$ cat src/rtl/ls_wb_stage.sv
`default_nettype none
// ============================================================================
// Module   : ls_wb_stage
// Function : LSU output stage; 2-entry skid buffer feeding the LS->WB register,
//            with flush and a retired-beat counter.
// Revision : 1.0
// ============================================================================
module ls_wb_stage #(
    parameter int CNT_W = 64
) (
    input  logic             clk,
    input  logic             rst,
    input  logic             ls_in_valid,
    output logic             ls_in_ready,
    input  logic [375:0]     ls_in_bundle,
    input  logic             WB_LS_ls_ready,
    input  logic             WB_LS_flush_flag,
    output logic             LS_WB_reg_ls_valid,
    output logic [63:0]      LS_WB_reg_PC,
    output logic [63:0]      LS_WB_reg_next_PC,
    output logic [31:0]      LS_WB_reg_inst,
    output logic             LS_WB_reg_trap_valid,
    output logic             LS_WB_reg_mret_valid,
    output logic             LS_WB_reg_sret_valid,
    output logic             LS_WB_reg_dret_valid,
    output logic [63:0]      LS_WB_reg_trap_cause,
    output logic [63:0]      LS_WB_reg_trap_tval,
    output logic             LS_WB_reg_csr_wen,
    output logic             LS_WB_reg_csr_ren,
    output logic [11:0]      LS_WB_reg_csr_addr,
    output logic [4:0]       LS_WB_reg_rd,
    output logic             LS_WB_reg_dest_wen,
    output logic [63:0]      LS_WB_reg_data,
    output logic [CNT_W-1:0] retire_cnt
);

    // State bits are {main_valid, skid_valid}
    typedef enum logic [1:0] {
        EMPTY = 2'b00,
        ONE   = 2'b10,
        FULL  = 2'b11
    } state_t;

    state_t             r_state;
    state_t             w_state_next;
    logic [375:0]       r_main;
    logic [375:0]       r_skid;
    logic [CNT_W-1:0]   r_retire_cnt;
    logic               w_in_hs;
    logic               w_out_hs;
    logic               w_main_load_in;
    logic               w_main_load_skid;
    logic               w_skid_load;

    assign ls_in_ready = ~r_state[0];
    assign w_in_hs     = ls_in_valid & ls_in_ready;
    assign w_out_hs    = r_state[1] & WB_LS_ls_ready;

    always_comb begin
        w_state_next     = r_state;
        w_main_load_in   = 1'b0;
        w_main_load_skid = 1'b0;
        w_skid_load      = 1'b0;
        case (r_state)
            EMPTY: begin
                if (w_in_hs) begin
                    w_state_next   = ONE;
                    w_main_load_in = 1'b1;
                end
            end
            ONE: begin
                if (w_in_hs && w_out_hs) begin
                    w_main_load_in = 1'b1;
                end else if (w_in_hs) begin
                    w_state_next = FULL;
                    w_skid_load  = 1'b1;
                end else if (w_out_hs) begin
                    w_state_next = EMPTY;
                end
            end
            FULL: begin
                if (w_out_hs) begin
                    w_state_next     = ONE;
                    w_main_load_skid = 1'b1;
                end
            end
            default: w_state_next = EMPTY;
        endcase
        // Flush wins over everything; payload left stale since valid bits clear
        if (WB_LS_flush_flag) begin
            w_state_next     = EMPTY;
            w_main_load_in   = 1'b0;
            w_main_load_skid = 1'b0;
            w_skid_load      = 1'b0;
        end
    end

    always_ff @(posedge clk or posedge rst) begin
        if (rst) begin
            r_state      <= EMPTY;
            r_main       <= '0;
            r_skid       <= '0;
            r_retire_cnt <= '0;
        end else begin
            r_state <= w_state_next;
            if (w_main_load_in)
                r_main <= ls_in_bundle;
            else if (w_main_load_skid)
                r_main <= r_skid;
            if (w_skid_load)
                r_skid <= ls_in_bundle;
            if (w_out_hs)
                r_retire_cnt <= r_retire_cnt + CNT_W'(1);
        end
    end

    assign LS_WB_reg_ls_valid   = r_state[1];
    assign LS_WB_reg_PC         = r_main[375:312];
    assign LS_WB_reg_next_PC    = r_main[311:248];
    assign LS_WB_reg_inst       = r_main[247:216];
    assign LS_WB_reg_trap_valid = r_main[215];
    assign LS_WB_reg_mret_valid = r_main[214];
    assign LS_WB_reg_sret_valid = r_main[213];
    assign LS_WB_reg_dret_valid = r_main[212];
    assign LS_WB_reg_trap_cause = r_main[211:148];
    assign LS_WB_reg_trap_tval  = r_main[147:84];
    assign LS_WB_reg_csr_wen    = r_main[83];
    assign LS_WB_reg_csr_ren    = r_main[82];
    assign LS_WB_reg_csr_addr   = r_main[81:70];
    assign LS_WB_reg_rd         = r_main[69:65];
    assign LS_WB_reg_dest_wen   = r_main[64];
    assign LS_WB_reg_data       = r_main[63:0];
    assign retire_cnt           = r_retire_cnt;

endmodule
`default_nettype wire

$ cat config.mk
export PLATFORM = ihp-sg13g2
export DESIGN_NAME = ls_wb_stage
export DESIGN_NICKNAME = d
export VERILOG_FILES = /design/src/rtl/ls_wb_stage.sv
export SDC_FILE = /design/constraint.sdc
export NUM_CORES = 2
export LEC_CHECK = 0
export ABC_AREA = 1
export BUFFER_PORTS_ARGS = -buffer_cell sg13g2_buf_2
export CORE_ASPECT_RATIO = 0.9
export CORE_MARGIN = 20
export CORE_UTILIZATION = 40
export DETAILED_ROUTE_END_ITERATION = 10
export SLEW_MARGIN = 30
export SYNTH_ARGS = -nofsm -noshare
export SYNTH_HDL_FRONTEND = slang
export SYNTH_SLANG_ARGS = --single-unit
export TNS_END_PERCENT = 100
$ cat constraint.sdc
create_clock -name clk -period 23.9 [get_ports clk]
set_clock_uncertainty 0.15 [all_clocks]
set_input_delay 4.78 -clock clk [delete_from_list [all_inputs] [get_ports clk]]
set_output_delay 4.78 -clock clk [all_outputs]
set_load 0.01 [all_outputs]
==> metrics.md <==
| Metric | Value |
|---|---|
| Crit. End Element | asynchronous set/reset pin |
| Leading cell types by count after synthesis | dfrbpq_1, o21ai_1, inv_1, mux2_1, a22oi_1 |
| Clk slew on worst S/H paths | ~0.020 ns |
| First-pass GRT wire length | between 200000 and 250000 um |
| # nets final | 4583 |
| Routed length per placed instance | 36.4 um |
| Die ar. | 0.188 mm^2 |
| Num CTS Buffers | 120 |
| Hold wc startpoint | retire_cnt[63]$_DFFE_PP0P_ |
| Final wirelength | roughly 150000 um |
| Die X | 455 um |
| Final Hold Vio Count | 0 |
| Number of max-cap violations | 0 |
| Crit Path Max Fanout | 8 |
| Failing checks | fanout limit |
| Biggest area consumer among synthesized cells | dfrbpq_1 |
| Ports | 823 |
| Setup WS post-layout | around 16 ns |
| Synth top area cells | dfrbpq_1, mux2_1, o21ai_1 |
| Switching pwr | 788 uW |
| Postcts setup bufs | 0 |
| Worst slack at placement | approximately 16 ns |
| Pin count of the biggest net entering global routing | 17 |
| RSZ-0062 raised after global routing | false |
| Rel. slew slack | 79.0% |
| # Taps | 0 |
| Root Driver | buf_16 |
| Total core area | approximately 0.15 mm^2 |
| # DRC | 0 |
| 1st-pass router iterations | 5 |
| Post-route insts no fill | about 4200 |
| GRT overflow | 0 |
| Synth cell types | 27 |
| Worst vdd ir | 1.09 mV |
| Fmax | ~130 MHz |
| DR iter-0 viols | approximately 1500 |
| Mapped cell area | 0.0620 mm^2 |
| Leakage power | 5.37 uW |
| Vias in the first global route | between 20000 and 30000 |
| Comb pwr share | a little under an eighth |
| Outcome | finished, violations left |
| GRT Total Usage | between 10% and 20% |
| Most common cell in the netlist | dfrbpq_1 |
| Htree depth | 4 |
| Max-fanout violation count | 1 |
| Cells after Synth | just over 3000 |
| Main flop type after synthesis | dfrbpq_1 |
| Worst Tran Pin Value | approximately 0.53 ns |
| Final period util | between 30 and 40% |
| Count of buffers from port buffering | about 820 |
| DP HPWL | between 100000 and 150000 um |
| Yosys top cell area share | 64.7% |
| Vias per cell | approximately 6.3 |
| GRT Max-Usage Layer | Metal2 |
| CTS tree | built |
| WS Path Type | in2async |
| Yosys warning count | 1 |
| Sequential share of power | roughly three fifths |
| Row count | 98 |
| Critical Path Start | rst |
| Post-route setup TNS | 0 ns |
| Worst hold-check path type | reg2reg |
| PostCTS Resize Cnt | 0 |
| Vias | roughly 27000 |
| FF-to-FF Start | r_state[1]$_DFFE_PP0P_ |
| Total power | ~4200 uW |
| Dpl cells | just over 4000 |
| Power per cell area | roughly 54 mW/mm^2 |
| Cell-internal power | approximately 3400 uW |
| Initial core utilization | ~40% |
| Mapped Nets | 3428 |
| Proportion of layout cells with a drive suffix above 1 | 23.4% |
| Setup violators final | 0 |
| Synth-to-Final Area Change | 23.8% |
| Seq cells post-synth | a little over 800 |
| Antenna violations before repair | 0 |
| CTS Hold Bufs | 0 |
| Post-synthesis sequential area ratio | ~65% |
| Die Ht | 413 um |
| Final ANT Viol Nets | 0 |
| GRT Metal3 Usage | 17.3% |
| Data arrival time of the worst path | roughly 7.5 ns |
| Crit path launch type | input pin |
| Longest Clk Path Bufs | 3 |
| Global Route Metal2 Usage | roughly a quarter |
| Clock Power Share | between 20 and 30% |
| # clock sinks | a little over 800 |
| CP required | about 24 ns |
| WHS | between 0.1 and 0.15 ns |
| Final Wtd Congestion | ~0.65 |
| Fin crit period | approximately 7.4 ns |
| Antenna cell count | 0 |
| Synth Area per Inst | approximately 20 um^2 |
| Pins over their slew limit | 0 |
| Sw Share | 18.9% |
| Metal4 Track Usage GR | 0.104% |
| Skew-Pair Late Insertion Delay | between 0.3 and 0.4 ns |
## kinds of logic after synthesis
family | count (synthesis) | synth area share (%)
xor gates and xnor gates | 48 | 1.12
buffers and inverters | 559 | 5.79
muxes | 308 | 9.02
DFF | 818 | 64.7
AOI/OAI and AO/OA | 836 | 12.9
and+or+nand+nor | 478 | 6.45
## critical path, stage by stage
cell and delay [ns]:
buf_2 0.06, inv_1 0.16, buf_1 0.24, buf_1 0.27, buf_1 0.25, buf_1 0.21
buf_1 0.22, buf_1 0.24, buf_1 0.21, buf_1 0.20, buf_1 0.20, buf_1 0.21
buf_1 0.24
## sequential cells by signal, indices dropped and copies added, names as in the netlist
name	flops
r_main	376
r_skid	376
r_state	2
retire_cnt	64
## metal layers
metal   part of all wire [%]  routed length [um]
Metal2                    51               78200
Metal5                 0.028                  43
Metal3                    47               71800
Metal4                   2.2                3320
## layout by cell type, fill, tap and decap left out, types with 11 or more instances in the layout
master,n
a21oi_1,147
a22oi_1,243
buf_1,426
buf_16,130
buf_2,822
dfrbpq_1,818
inv_1,341
mux2_1,308
nand2_1,106
nand2_2,11
nand3_1,148
nor2_1,157
o21ai_1,446
xnor2_1,33
xor2_1,15
## layout make-up
| cell class | count | area (um^2) |
|---|---|---|
| clock buffer | 130 | 5900 |
| fill | 8423 | 76800 |
| inverter | 344 | 1880 |
| multi-input combinational | 1670 | 18300 |
| sequential | 818 | 40100 |
| timing repair buffer | 1248 | 10500 |
## power groups by stage
stage,clock network (uW),registers [uW],logic (uW)
floorplan,0,2590,237
global placement,0,2490,481
detailed placement,0,2500,488
CTS,1200,2490,492
global route,1250,2510,537
finish,1200,2490,488
## path summary, 6_finish.rpt
| kind | end | slack, ns | cells past startpoint |
|---|---|---|---|
| hold reg to reg | retire_cnt[63]$_DFFE_PP0P_ | 0.13 | 1 |
| hold / removal | retire_cnt[63]$_DFFE_PP0P_ | 0.13 | 1 |
| min in group asynchronous | r_main[115]$_DFFE_PP0P_ | 4.64 | 2 |
| setup / recovery | r_skid[288]$_DFFE_PP0P_ | 16.46 | 13 |
| max in group clk | r_main[86]$_DFFE_PP0P_ | 16.50 | 12 |
| setup reg to reg | r_main[86]$_DFFE_PP0P_ | 20.76 | 11 |
## stage by stage
stage / utilization (%) / area [um^2]
floorplan: - / 62000
global placement: 46.1 / 70800
detailed placement: 46.1 / 70800
CTS: 50.0 / 76700
global route: 50.0 / 76700
finish: 50.0 / 76700
Power figures use the tool's default switching activity.
